[src/rtl/ibex_efpga_ctrl_pkg.sv]
// Shared types for the eFPGA custom-instruction controller: op types, FSM states,
// the latched request payload and the fabric result selector.
package ibex_efpga_ctrl_pkg;

    localparam int unsigned DataWidth = 32;
    localparam int unsigned OpWidth   = 2;

    typedef enum logic [OpWidth-1:0] {
        CX_OP_A    = 2'b00,
        CX_OP_B    = 2'b01,
        CX_OP_C    = 2'b10,
        CX_OP_RSVD = 2'b11
    } cx_optype_e;

    typedef enum logic [1:0] {
        IDLE = 2'b00,
        WAIT = 2'b01,
        DONE = 2'b10
    } efpga_ctrl_state_e;

    typedef struct packed {
        cx_optype_e           op;
        logic [DataWidth-1:0] operand_a;
        logic [DataWidth-1:0] operand_b;
    } cx_req_t;

    // Reserved op type yields zero; the caller raises the illegal flag separately.
    function automatic logic [DataWidth-1:0] cx_select(
        input cx_optype_e           op,
        input logic [DataWidth-1:0] res_a,
        input logic [DataWidth-1:0] res_b,
        input logic [DataWidth-1:0] res_c
    );
        logic [DataWidth-1:0] res;
        case (op)
            CX_OP_A: res = res_a;
            CX_OP_B: res = res_b;
            CX_OP_C: res = res_c;
            default: res = '0;
        endcase
        return res;
    endfunction

endpackage

[src/rtl/ibex_efpga_delay_cnt.sv]
// Loadable down-counter that saturates at zero; tracks remaining fabric latency.
module ibex_efpga_delay_cnt #(
    parameter int unsigned Width = 4
) (
    input  logic             clk,
    input  logic             rst_n,
    input  logic             load_i,
    input  logic [Width-1:0] load_val_i,
    input  logic             dec_i,
    output logic             zero_c
);

    logic [Width-1:0] cnt_q;

    always_ff @(posedge clk or negedge rst_n) begin
        if (!rst_n) begin
            cnt_q <= '0;
        end else if (load_i) begin
            cnt_q <= load_val_i;
        end else if (dec_i && (cnt_q != '0)) begin
            cnt_q <= cnt_q - Width'(1);
        end
    end

    assign zero_c = (cnt_q == '0);

endmodule

[src/rtl/ibex_efpga_ctrl.sv]
// Sequencer for the eFPGA custom-instruction unit in EX: issue, wait, capture, return.
// Optional performance counters are enabled with IBEX_EFPGA_PERF_CNT_EN.
module ibex_efpga_ctrl
    import ibex_efpga_ctrl_pkg::*;
#(
    parameter int unsigned DelayWidth   = 4,
    parameter int unsigned PerfCntWidth = 32
) (
    input  logic                  clk,
    input  logic                  rst_n,
    input  logic                  en_i,
    input  logic                  kill_i,
    input  logic [OpWidth-1:0]    operator_i,
    input  logic [DelayWidth-1:0] delay_i,
    input  logic [DataWidth-1:0]  operand_a_i,
    input  logic [DataWidth-1:0]  operand_b_i,
    output logic [DataWidth-1:0]  efpga_operand_a_o,
    output logic [DataWidth-1:0]  efpga_operand_b_o,
    output logic [OpWidth-1:0]    efpga_op_o,
    output logic                  efpga_start_o,
    input  logic [DataWidth-1:0]  result_a_i,
    input  logic [DataWidth-1:0]  result_b_i,
    input  logic [DataWidth-1:0]  result_c_i,
    output logic                  ready_o,
    output logic [DataWidth-1:0]  endresult_o,
    output logic                  illegal_op_o
`ifdef IBEX_EFPGA_PERF_CNT_EN
    ,
    output logic [PerfCntWidth-1:0] cx_retired_o,
    output logic [PerfCntWidth-1:0] cx_stall_cycles_o
`endif
);

    efpga_ctrl_state_e    state_q, state_d;
    cx_req_t              req_q;
    logic                 start_q;
    logic [DataWidth-1:0] res_q;
    logic                 illegal_q;
    logic                 accept_c;
    logic                 capture_c;
    logic                 cnt_dec_c;
    logic                 cnt_zero_c;

    ibex_efpga_delay_cnt #(
        .Width (DelayWidth)
    ) u_delay_cnt (
        .clk        (clk),
        .rst_n      (rst_n),
        .load_i     (accept_c),
        .load_val_i (delay_i),
        .dec_i      (cnt_dec_c),
        .zero_c     (cnt_zero_c)
    );

    // Abort (kill or ID dropping the request) takes priority over capture in WAIT.
    always_comb begin
        state_d   = state_q;
        ready_o   = 1'b0;
        accept_c  = 1'b0;
        capture_c = 1'b0;
        cnt_dec_c = 1'b0;
        case (state_q)
            IDLE: begin
                ready_o = !en_i;
                if (en_i && !kill_i) begin
                    accept_c = 1'b1;
                    state_d  = WAIT;
                end
            end
            WAIT: begin
                if (kill_i || !en_i) begin
                    state_d = IDLE;
                end else if (cnt_zero_c) begin
                    capture_c = 1'b1;
                    state_d   = DONE;
                end else begin
                    cnt_dec_c = 1'b1;
                end
            end
            DONE: begin
                ready_o = 1'b1;
                state_d = IDLE;
            end
            default: state_d = IDLE;
        endcase
    end

    always_ff @(posedge clk or negedge rst_n) begin
        if (!rst_n) begin
            state_q <= IDLE;
        end else begin
            state_q <= state_d;
        end
    end

    always_ff @(posedge clk or negedge rst_n) begin
        if (!rst_n) begin
            req_q     <= '0;
            start_q   <= 1'b0;
            res_q     <= '0;
            illegal_q <= 1'b0;
        end else begin
            start_q   <= accept_c;
            illegal_q <= capture_c && (req_q.op == CX_OP_RSVD);
            if (accept_c) begin
                req_q.op        <= cx_optype_e'(operator_i);
                req_q.operand_a <= operand_a_i;
                req_q.operand_b <= operand_b_i;
            end
            if (capture_c) begin
                res_q <= cx_select(req_q.op, result_a_i, result_b_i, result_c_i);
            end
        end
    end

    assign efpga_operand_a_o = req_q.operand_a;
    assign efpga_operand_b_o = req_q.operand_b;
    assign efpga_op_o        = req_q.op;
    assign efpga_start_o     = start_q;
    assign endresult_o       = res_q;
    // illegal_q is set only on the capture edge, so it is high exactly in DONE.
    assign illegal_op_o      = illegal_q;

`ifdef IBEX_EFPGA_PERF_CNT_EN
    logic [PerfCntWidth-1:0] retired_q;
    logic [PerfCntWidth-1:0] stall_q;

    always_ff @(posedge clk or negedge rst_n) begin
        if (!rst_n) begin
            retired_q <= '0;
            stall_q   <= '0;
        end else begin
            if (state_q == DONE) begin
                retired_q <= retired_q + PerfCntWidth'(1);
            end
            if (!ready_o && en_i) begin
                stall_q <= stall_q + PerfCntWidth'(1);
            end
        end
    end

    assign cx_retired_o      = retired_q;
    assign cx_stall_cycles_o = stall_q;
`else
    logic unused_perf_cnt_width;
    assign unused_perf_cnt_width = ^PerfCntWidth;
`endif

endmodule

[config.mk]
export PLATFORM = asap7
export DESIGN_NAME = ibex_efpga_ctrl
export DESIGN_NICKNAME = d
export VERILOG_FILES = /design/src/rtl/ibex_efpga_ctrl_pkg.sv /design/src/rtl/ibex_efpga_delay_cnt.sv /design/src/rtl/ibex_efpga_ctrl.sv
export SDC_FILE = /design/constraint.sdc
export NUM_CORES = 1
export LEC_CHECK = 0
export BUFFER_PORTS_ARGS = -buffer_cell BUFx2_ASAP7_75t_R
export CORE_MARGIN = 2
export CORE_UTILIZATION = 49
export CORNER = TC
export CTS_CLUSTER_DIAMETER = 15
export DETAILED_ROUTE_END_ITERATION = 6
export HOLD_SLACK_MARGIN = 12.0
export PLACE_DENSITY = 0.93
export SLEW_MARGIN = 10
export SYNTH_ARGS = -nofsm -noshare
export SYNTH_HDL_FRONTEND = slang
export SYNTH_SLANG_ARGS = --single-unit
[constraint.sdc]
# times in ps, capacitances in fF
create_clock -name clk -period 270 [get_ports clk]
set_input_delay 54 -clock clk [delete_from_list [all_inputs] [get_ports clk]]
set_output_delay 54 -clock clk [all_outputs]
set_load 5 [all_outputs]
After elaboration in Yosys (flattened, before gate mapping). Cells that the tools add are included.

Equality and inequality tests: 7. Muxes and demuxes: 16. Reduce and logical (&&, ||, !) cells: 12. $add $sub $neg: 1.

Operators with widths (count): $pmux W32 S3 (1); $mux W1 (8); $mux W4 (2); $eq A2 B2 Y1 const B (3); $mux W2 (3); $eq A2 B1 Y1 const B (2); $logic_not A2 Y1 (2); $logic_not A4 Y1 (1); $pmux W2 S2 (1); $reduce_bool A4 Y1 (1); $sub A4 B1 Y4 const B (1); $logic_and A1 B1 Y1 (3); $ne A3 B3 Y1 const B (1); $logic_not A1 Y1 (2); $ne A2 B2 Y1 const B (1); $pmux W1 S2 (1); $reduce_and A2 Y1 (1); $reduce_bool A2 Y1 (1); $logic_or A1 B1 Y1 (1).

Output and inout bits: 101. Word-level logic and storage cells: 44. Input bits: 170. Register bits after elaboration: 106.

Depth between registers and ports, before layout. Gate-level depths: netlist (run 1).

Word-level depth: 7. Gate-level depth with buffers: 6.

Cells and area by module. A second synthesis (run 1) with hierarchy kept.

Cell total of the unflattened synthesis: 535. Area total of the unflattened synthesis: 77.114 µm².

By module, submodules not included: ibex_efpga_ctrl (cells each 509, sequential area each 38.666 µm², instances 1, area an instance 73.381 µm²); ibex_efpga_delay_cnt (cells each 26, sequential area each 1.516 µm², instances 1, area an instance 3.732 µm²).

Worst setup path before layout (run 1). Ideal clock, no wire load.

Path kind: reg-to-reg. From: register u_delay_cnt.cnt_q[1]. To: register res_q[10] (netlist: endresult_o[10]). Data required time: 251.0 ps. Path slack: 17.3 ps. Clock period less this slack: 252.7 ps. Path buffers: 1. Stages on the path, launching flop included: 6. Data arrival time: 233.7 ps. Setup time: 19.0 ps. Path through: DFFASRHQNx1 NAND3x1 OR5x2 INVx2 BUFx3 OA21x2.

Word-level cells in the longest chain between the ends: 4.

RTL lines: from (decl) (RTL line ibex_efpga_delay_cnt.sv:13) `logic [Width-1:0] cnt_q;`; from (signal assigned) (RTL line ibex_efpga_delay_cnt.sv:19) `cnt_q <= load_val_i;`; from (signal assigned) (RTL line ibex_efpga_delay_cnt.sv:21) `cnt_q <= cnt_q - Width'(1);`; $logic_not A4 Y1 (RTL line ibex_efpga_delay_cnt.sv:25) `assign zero_c = (cnt_q == '0);`; $mux W1 (RTL line ibex_efpga_ctrl.sv:73) `end else if (cnt_zero_c) begin`; $mux W1 (RTL line ibex_efpga_ctrl.sv:71) `if (kill_i || !en_i) begin`; $mux W1 (RTL line ibex_efpga_ctrl.sv:62) `case (state_q)`; to (signal assigned) (RTL line ibex_efpga_ctrl.sv:111) `res_q <= cx_select(req_q.op, result_a_i, result_b_i, result_c_i);`; to (decl) (RTL line ibex_efpga_ctrl.sv:37) `logic [DataWidth-1:0] res_q;`.

No other way between the ends. A chain may end at the register's enable or synchronous reset.

Worst setup path in the final report (run 1).
From: register req_q (netlist bit efpga_op_o[0]). To: output port efpga_op_o[0].

RTL lines: from (decl) (RTL line ibex_efpga_ctrl.sv:35) `cx_req_t req_q;`; to (decl) (RTL line ibex_efpga_ctrl.sv:19) `output logic [OpWidth-1:0] efpga_op_o,`.

No word-level cell between the ends.

==> impl_results.md, run 1 <==
* Outcome: finished clean
* DRT Wirelength at 2.10 mm
* Nets at 1083
* Post-route cell area at 104 um2
* Predominant post-synthesis flop cell: DFFASRHQNx1
* DRT iter0 DRCs at 210
* Cell Int Power at 0.861 mW
* Die X at 16.4 um
* Total GRT Usage at 0.0919
* Cell variety after synth at 23
* Logic pwr share at 0.458
* NetSw at 0.565 mW
* H-tree levels at 3
* Clock tree root driver cell: BUFx4
* Clock Tree Buf Depth at 2
* Share of post-route cells with drive strength above 1 at 0.493
* Critical path's slowest cell: DFFASRHQNx1
* Placed instance area at 102 um2
* Fin. max-slew vios at 0
* Ports at 271
* Mapped Avg Cell Area at 0.141 um2
* Number of global-route vias before repair at 5837
* Post-DP HPWL at 1.73 mm
* CP required at 216 ps
* Post-synth top area cell: DFFASRHQNx1
* PortBufs at 270
* Num Clock Sinks at 106
* Min-Delay Path Class: input pin to flip-flop
* Largest net degree at the start of global routing at 67
* Max FO, Critical Path at 14
* TritonCTS clock tree: built
* Clk slew on worst S/H paths at 31 ps
* Worst-path cell chain: INVx2 > BUFx6f > BUFx6f
* Post-route ant nets at 0
* Synth top area share at 0.533
* Power Dens Cells at 13700 nW/um2
* Period minus WS final at 261 ps
* Final hold vios at 0
* Sequential power share at 0.380
* Top cells by count, synth: INVx1 (108), DFFASRHQNx1 (106), AO21x1 (100)
* Fmax at 3830 MHz
* Slowest stage delay, CP at 73 ps
* Cells after Synth at 534
* Arr. time, crit path at 207 ps
* Final setup fails at 0
* TritonRoute pass-1 iters at 4
* ANT cells at 0
* Post-synthesis sequential area ratio at 0.533
* Vias at 6312
* RSZ-0062 raised after global routing: false
* Die ar. at 269 um2
* WP buf/inv at 3
* Leak at 74.4 nW
* Drc violations at 0
* Synthesized cell area at 75.3 um2
* Peak supply drop at 4.60 mV
* Switching share of total power at 0.396
* Vias per cell at 6.27
* FILL cells at 758
* Yosys warnings at 1
* Worst Path Class, Setup: flip-flop to primary output
* Count leader, synth: INVx1
* CP endpoint kind: primary output
* # rows at 45
* Worst slew pin tran at 148 ps
* Layout overhead on the synthesized area at 38.0%
* Core area at 150 um2
* Clock Skews at 4.87 ps
* GPL Wtd Cong at 0.583
* Final Cycle Share at 0.968
* Die Ht at 16.4 um
* CP dominant cell by count: BUFx6f
* Initial Util at 0.504
* Clock power share at 0.162
* Clock latency on the worst-skew pair at 65 ps
* Async SR Flop Fraction at 1.00
* Total gr overflow at 0
* Setup TNS at 0 ps
* TritonCTS Buffers at 9
* Slew margin rel. at 0.538
* DR WL/cell at 2.08 um
* #FFs+latches synth at 106
* Critical Path Start Type: flip-flop
* Delay-heaviest family, CP: flip-flops
* Synth area leaders: DFFASRHQNx1 (53%), AO21x1 (12%), AND2x2 (11%)
* First-pass GRT wire length at 3.11 mm
* Max cap viols at 0
worst reg2reg max path: cells and delay by family (launching register included):
family / cells / stage delay [ps]
AND/OR/NAND/NOR: 1 / 67
flip-flops: 1 / 71
AO/OA/AOI/OAI: 2 / 72
buffers and inverters: 1 / 35
power groups by stage:
| stage | Combinational [mW] | Sequential (mW) | Clock (mW) |
|---|---|---|---|
| finish | 0.654 | 0.542 | 0.230 |
| global route | 0.682 | 0.547 | 0.246 |
| CTS | 0.656 | 0.543 | 0.234 |
| detailed placement | 0.651 | 0.555 | 0 |
| global placement | 0.646 | 0.553 | 0 |
| floorplan | 0.444 | 0.554 | 0 |
state kept, by name, indices dropped and copies added, names as in the netlist:
signal             flops
efpga_operand_a_o     32
efpga_start_o          1
efpga_op_o             2
endresult_o           32
efpga_operand_b_o     32
illegal_op_o           1
u_delay_cnt.cnt_q      4
state_q                2
layout by cell type, fill, tap and decap left out, drive strengths merged:
cell type    n
AND5         1
OR2          3
NOR2         2
TIEHI      106
OR5          1
BUF        307
AOI22        1
OR3          3
AO21       100
NAND2        2
AND3         1
OAI22        1
INV        113
DFFASRHQN  106
AO221       33
AND2        99
OA21        35
AO22         2
NAND3        1
final timing paths:
check	end	from	slack, ps	depth (start not counted)
worst max register to register	endresult_o[27]	efpga_op_o[0]	10	4
min in group asynchronous	efpga_operand_a_o[9]	rst_n	25	3
worst min register to register	efpga_operand_b_o[24]	efpga_operand_b_o[24]	68	2
worst min-delay path	efpga_operand_a_o[10]	operand_a_i[10]	18	3
worst max-delay path	efpga_op_o[0]	efpga_op_o[0]	9	3
max in group asynchronous	endresult_o[1]	rst_n	131	4
through the flow:
stage,worst slack (ps),utilization,hold slack [ps],power (mW),cells
3_3_place_gp,26.0,0.682,69.5,1.20,987
3_5_place_dp,23.2,0.682,69.7,1.21,987
6_report,8.75,0.695,17.9,1.43,1007
5_1_grt,0.243,0.695,14.0,1.48,1007
2_1_floorplan,17.3,-,32.8,0.998,639
4_1_cts,2.58,0.694,16.9,1.43,1005
cells by family after synthesis:
logic type             Yosys count  share of synthesized area
and+or+nand+nor                113                      0.133
buffers and inverters          142                     0.0981
DFF                            106                      0.533
other                            1                   0.000581
AOI/OAI and AO/OA              172                      0.235
metal layers:
| metal | GRT usage | vias to the layer above | routed length [um] |
|---|---|---|---|
| M1 | - | 2366 | - |
| M2 | 0.186 | 3222 | 653 |
| M3 | 0.160 | 595 | 852 |
| M4 | 0.0713 | 129 | 437 |
| M5 | 0.0400 | 0 | 154 |
| M7 | 0 | - | 0 |
| M6 | 0 | 0 | 0 |
repair_timing:
item | in CTS | in global routing
cloned | 1 | 0
hold buffers | 2 | 1
setup buffers | 0 | 1
hold endpoints to repair | 39 | 4
setup endpoints to repair | 1 | 2
pin swaps | 0 | 1
gates resized for setup | 5 | 2
area by class of cell:
type                       count  area [um2]  area share
sequential                   106        40.2       0.386
multi-input combinational    285        27.7       0.267
timing repair buffer         296        22.5       0.216
inverter                     109        4.81      0.0463
tie                          106        4.64      0.0446
tap                           90        2.62      0.0252
clock buffer                  11        1.17      0.0112
clock inverter                 4       0.335     0.00322
No activity file was read; power rests on OpenSTA's default activity.
==> inputs of run 2 (changes only) <==
- CORE_UTILIZATION: 49 -> 35
- PLACE_DENSITY: 0.93 -> 0.74
==> run 2 against run 1 <==
Compared with the run above:
- worst setup slack better by 0.92 ps
- critical path depth stayed put
- count of clock-buffer cells in the layout is 2 lower
- worst hold slack worse by 0.67 ps
- critical path type unchanged
- largest cell class unchanged
- highest routed layer unchanged
==> impl_results.md, run 2 (synthesis results as in run 1) <==
* Setup TNS at 0 ps
* TritonCTS clock tree: built
* Slowest stage delay, CP at 74 ps
* Max FO, Critical Path at 6
* Clock tree root driver cell: BUFx4
* Period minus WS final at 260 ps
* Most common cell after layout, fill and taps aside: BUFx2
* Clock Skews at 6.66 ps
* Power Dens Cells at 13600 nW/um2
* Critical path's slowest cell: DFFASRHQNx1
* Worst slew pin tran at 134 ps
* Die ar. at 349 um2
* Slew margin rel. at 0.582
* Initial Util at 0.361
* Fmax at 3840 MHz
* FILL cells at 1105
* Fin. max-slew vios at 0
* Drc violations at 0
* Final hold vios at 0
* DRT Wirelength at 2.27 mm
* WHS at 17.2 ps
* Final Cycle Share at 0.964
* Clock Tree Buf Depth at 2
* Arr. time, crit path at 206 ps
* # rows at 53
* Post-route ant nets at 0
* Core area at 209 um2
* Layout overhead on the synthesized area at 43.5%
* Ports at 271
* TritonCTS Buffers at 9
* Outcome: finished clean
* First-pass GRT wire length at 3.32 mm
* RSZ-0062 raised after global routing: false
* Clk slew on worst S/H paths at 33 ps
* DR WL/cell at 2.14 um
* Num Clock Sinks at 106
* Critical Path Start Type: flip-flop
* DRT iter0 DRCs at 246
* Die X at 18.7 um
* CP required at 216 ps
* Total gr overflow at 0
* Setup crit start: efpga_op_o[0]
* Leak at 77.2 nW
* Clock latency on the worst-skew pair at 69 ps
* Min-Delay Path Class: input pin to flip-flop
* RR Startpoint: u_delay_cnt.cnt_q[1]
* GPL Wtd Cong at 0.558
* Peak supply drop at 3.82 mV
* Total GRT Usage at 0.0760
* Number of global-route vias before repair at 5906
* Most frequent cells in the layout: BUFx2 (309), INVx1 (106), DFFASRHQNx1 (106), TIEHIx1 (106), AO21x1 (100)
* Vias at 6421
* Worst-path cell chain: INVx2 > BUFx6f > BUFx6f
* Post-DP HPWL at 1.77 mm
* HP Start: operand_a_i[4]
* Max cap viols at 0
* CP dominant cell by count: BUFx6f
* ANT cells at 0
* Die Ht at 18.7 um
* PortBufs at 270
* Share of post-route cells with drive strength above 1 at 0.514
* CP endpoint kind: primary output
* Vias per cell at 6.04
* H-tree levels at 3
* TritonRoute pass-1 iters at 4
* Largest net degree at the start of global routing at 67
* Nets at 1122
* Worst Path Class, Setup: flip-flop to primary output
* Final setup fails at 0
run 2: path summary, 6_finish.rpt:
| check | end | slack [ps] | cells after the start |
|---|---|---|---|
| min in group asynchronous | efpga_operand_a_o[24] | 31 | 4 |
| worst min register to register | efpga_operand_b_o[22] | 68 | 2 |
| worst max-delay path | efpga_op_o[0] | 10 | 3 |
| worst max register to register | endresult_o[10] | 10 | 5 |
| worst min-delay path | efpga_operand_a_o[4] | 17 | 3 |
| max in group asynchronous | efpga_operand_a_o[8] | 192 | 4 |
run 2: area by class of cell:
class / count / area (um2) / area share
clock buffers: 9 / 0.919 / 0.00850
inverters: 109 / 4.81 / 0.0445
multi-input cells: 285 / 27.7 / 0.256
repair buffers: 335 / 25.3 / 0.234
tie cells: 106 / 4.64 / 0.0429
well taps: 106 / 3.09 / 0.0286
clock inverters: 7 / 1.40 / 0.0130
flip-flops and latches: 106 / 40.2 / 0.372
run 2: critical path: cells and delay by family (launching register included):
family	cells	cell delay, ps
buf+inv	3	61
flops	1	74
run 2: repair_timing:
action,in CTS,in global routing
setup endpoints to repair,2,2
resized for setup,5,3
endpoints found under the hold margin,34,32
pin swaps,0,1
setup buffers,3,2
hold buffers,13,27
gates cloned,1,1
run 2: where the power goes:
group / internal, mW / switching (mW)
clock network: 0.0804 / 0.177
registers: 0.509 / 0.0328
logic: 0.277 / 0.391
total: 0.866 / 0.601
run 2: per-stage QoR:
step	setup WS, ps	cells	total power [mW]	area, um2	utilization
detailed placement	20.6	1000	1.21	102	0.489
finish	9.67	1063	1.47	108	0.518
CTS	0.657	1033	1.47	106	0.507
global placement	23.0	1000	1.20	102	0.489
floorplan	17.3	639	0.998	79.9	-
global route	0.112	1063	1.52	108	0.518
run 2: metal layers:
layer | up-vias | track usage | wire [um]
M6 | 0 | 0 | 0
M4 | 129 | 0.0608 | 427
M1 | 2445 | - | -
M2 | 3321 | 0.162 | 798
M7 | - | 0 | 0
M3 | 526 | 0.122 | 881
M5 | 0 | 0.0374 | 165
==> inputs of run 3 (changes only) <==
- CORE_MARGIN: 2 -> default
- SKIP_CTS_REPAIR_TIMING: default -> 1
- SLEW_MARGIN: 10 -> default
==> run 3 against run 2 <==
Compared with the run above:
- clock power increased by 4%
- power increased by 0.15%
- sequential power barely moved
- combinational power shrank 1%
- register-to-register slack improved by 2 ps
- via count fell by 1.7%
- highest routed layer unchanged
- first-iteration DRC count fell by 45%
- cell area shrank 1.3%
- core utilization shrank 1.8 points
- critical path type unchanged
- sequential share of layout area up 0.51 points
==> impl_results.md, run 3 (synthesis results as in run 1) <==
* Outcome: finished clean
* NetSw at 0.582 mW
* Post-DP HPWL at 1.48 mm
* M4 Wirelength at 311 um
* Max cap viols at 0
* Arr. time, crit path at 208 ps
* Fin. max-slew vios at 0
* Clock tree root driver cell: BUFx4
* Vias per cell at 6.04
* Clk slew on worst S/H paths at 31 ps
* CP dominant cell by count: BUFx12f
* Sequential power share at 0.368
* Logic pwr share at 0.450
* Core area at 213 um2
* Most frequent cells in the layout: BUFx2 (289), INVx1 (106), DFFASRHQNx1 (106), TIEHIx1 (106), AO21x1 (100)
* Fmax at 3810 MHz
* First-pass GRT wire length at 2.99 mm
* Slew margin rel. at 0.542
* Most common cell after layout, fill and taps aside: BUFx2
* PortBufs at 270
* Layout overhead on the synthesized area at 41.5%
* Die X at 16.7 um
* TritonCTS Buffers at 9
* Largest net degree at the start of global routing at 67
* Critical Path Start Type: flip-flop
* Ports at 271
* CP endpoint kind: primary output
* Post-route ant nets at 0
* WP buf/inv at 3
* Cell Int Power at 0.888 mW
* Length of routed wiring on M2 at 723 um
* DP Worst Slack at 23.0 ps
* Clock latency on the worst-skew pair at 67 ps
* # rows at 54
* DR WL/cell at 1.88 um
* ANT cells at 0
* TritonRoute pass-1 iters at 4
* Final setup fails at 0
* DRT Wirelength at 1.96 mm
* Clock power share at 0.182
* Final WS setup at 7.71 ps
* Worst slew pin tran at 146 ps
* Clock Skews at 5.19 ps
* Slowest stage delay, CP at 74 ps
* TritonCTS clock tree: built
* Max FO, Critical Path at 17
* Delay-heaviest family, CP: flip-flops
* Total GRT Usage at 0.0831
* Initial Util at 0.353
* Clock Tree Buf Depth at 2
* H-tree levels at 3
* Total gr overflow at 0
* Peak supply drop at 2.93 mV
* Num Clock Sinks at 106
* GPL Wtd Cong at 0.566
* Non-filler cells, final at 1045
* Nets at 1102
* CP required at 216 ps
* Power, Total at 1.47 mW
* Worst-path cell chain: INVx2 > BUFx12f > BUFx12f
* Period minus WS final at 262 ps
* Worst Path Class, Setup: flip-flop to primary output
* Die Ht at 16.7 um
* Dpl cells at 1004
* Number of global-route vias before repair at 5907
* Drc violations at 0
* DR top layer: M5
* Min-Delay Path Class: input pin to flip-flop
* DRT iter0 DRCs at 136
* Share of post-route cells with drive strength above 1 at 0.504
* Final hold vios at 0
* Power Dens Cells at 13800 nW/um2
* Leak at 76.4 nW
* Switching share of total power at 0.396
* Die ar. at 278 um2
* Final Cycle Share at 0.971
* M3 WL at 832 um
* Vias at 6312
* Critical path's slowest cell: DFFASRHQNx1
## run 3: cell types whose count changed in the layout (fill, tap and decap cells not counted), sizes merged
cell / change
BUF: -18
CKINVDC: -2
## run 3: worst paths after layout
path | start | to | slack, ps | depth (start not counted)
min | operator_i[0] | efpga_op_o[0] | 18 | 3
min reg2reg | efpga_operand_a_o[16] | efpga_operand_a_o[16] | 68 | 2
max reg2reg | state_q[0] | efpga_operand_a_o[19] | 12 | 4
max in group asynchronous | rst_n | endresult_o[8] | 201 | 3
min in group asynchronous | rst_n | endresult_o[15] | 21 | 3
max | efpga_op_o[0] | efpga_op_o[0] | 8 | 3
## run 3: worst reg2reg max path, stage by stage, from the launching register on
cell and delay, ps:
DFFASRHQNx1 79, INVx1 21, OR3x1 26, BUFx6f 35, AO21x1 77
## run 3: metal layers
| layer | global-route usage | vias up |
|---|---|---|
| M5 | 0.0282 | 0 |
| M3 | 0.146 | 501 |
| M6 | 0 | 0 |
| M2 | 0.183 | 3291 |
| M1 | - | 2405 |
| M7 | 0 | - |
| M4 | 0.0562 | 115 |
## run 3: stage by stage
stage / hold WS (ps) / util / area [um2] / TNS, ps
final: 17.7 / 0.500 / 107 / 0
after global routing: 12.1 / 0.500 / 107 / -0.850
after CTS: -13.2 / 0.489 / 104 / -37.3
after detailed placement: 67.1 / 0.480 / 102 / 0
after global placement: 66.1 / 0.480 / 102 / 0
after floorplan: 32.8 / - / 79.9 / 0
## run 3: final cells by class
type / instances / area, um2
clock inverters: 5 / 0.744
inverters: 109 / 4.81
flip-flops and latches: 106 / 40.2
well taps: 108 / 3.15
repair buffers: 315 / 24.1
tie cells: 106 / 4.64
fillers: 1124 / 107
multi-input cells: 285 / 27.7
clock buffers: 11 / 1.33
## run 3: power by group through the flow
stage          logic (mW)  registers (mW)  clock network [mW]
2_1_floorplan       0.444           0.554                   0
3_3_place_gp        0.644           0.553                   0
3_5_place_dp        0.646           0.555                   0
4_1_cts             0.648           0.543               0.274
5_1_grt             0.688           0.546               0.286
6_report            0.661           0.542               0.268
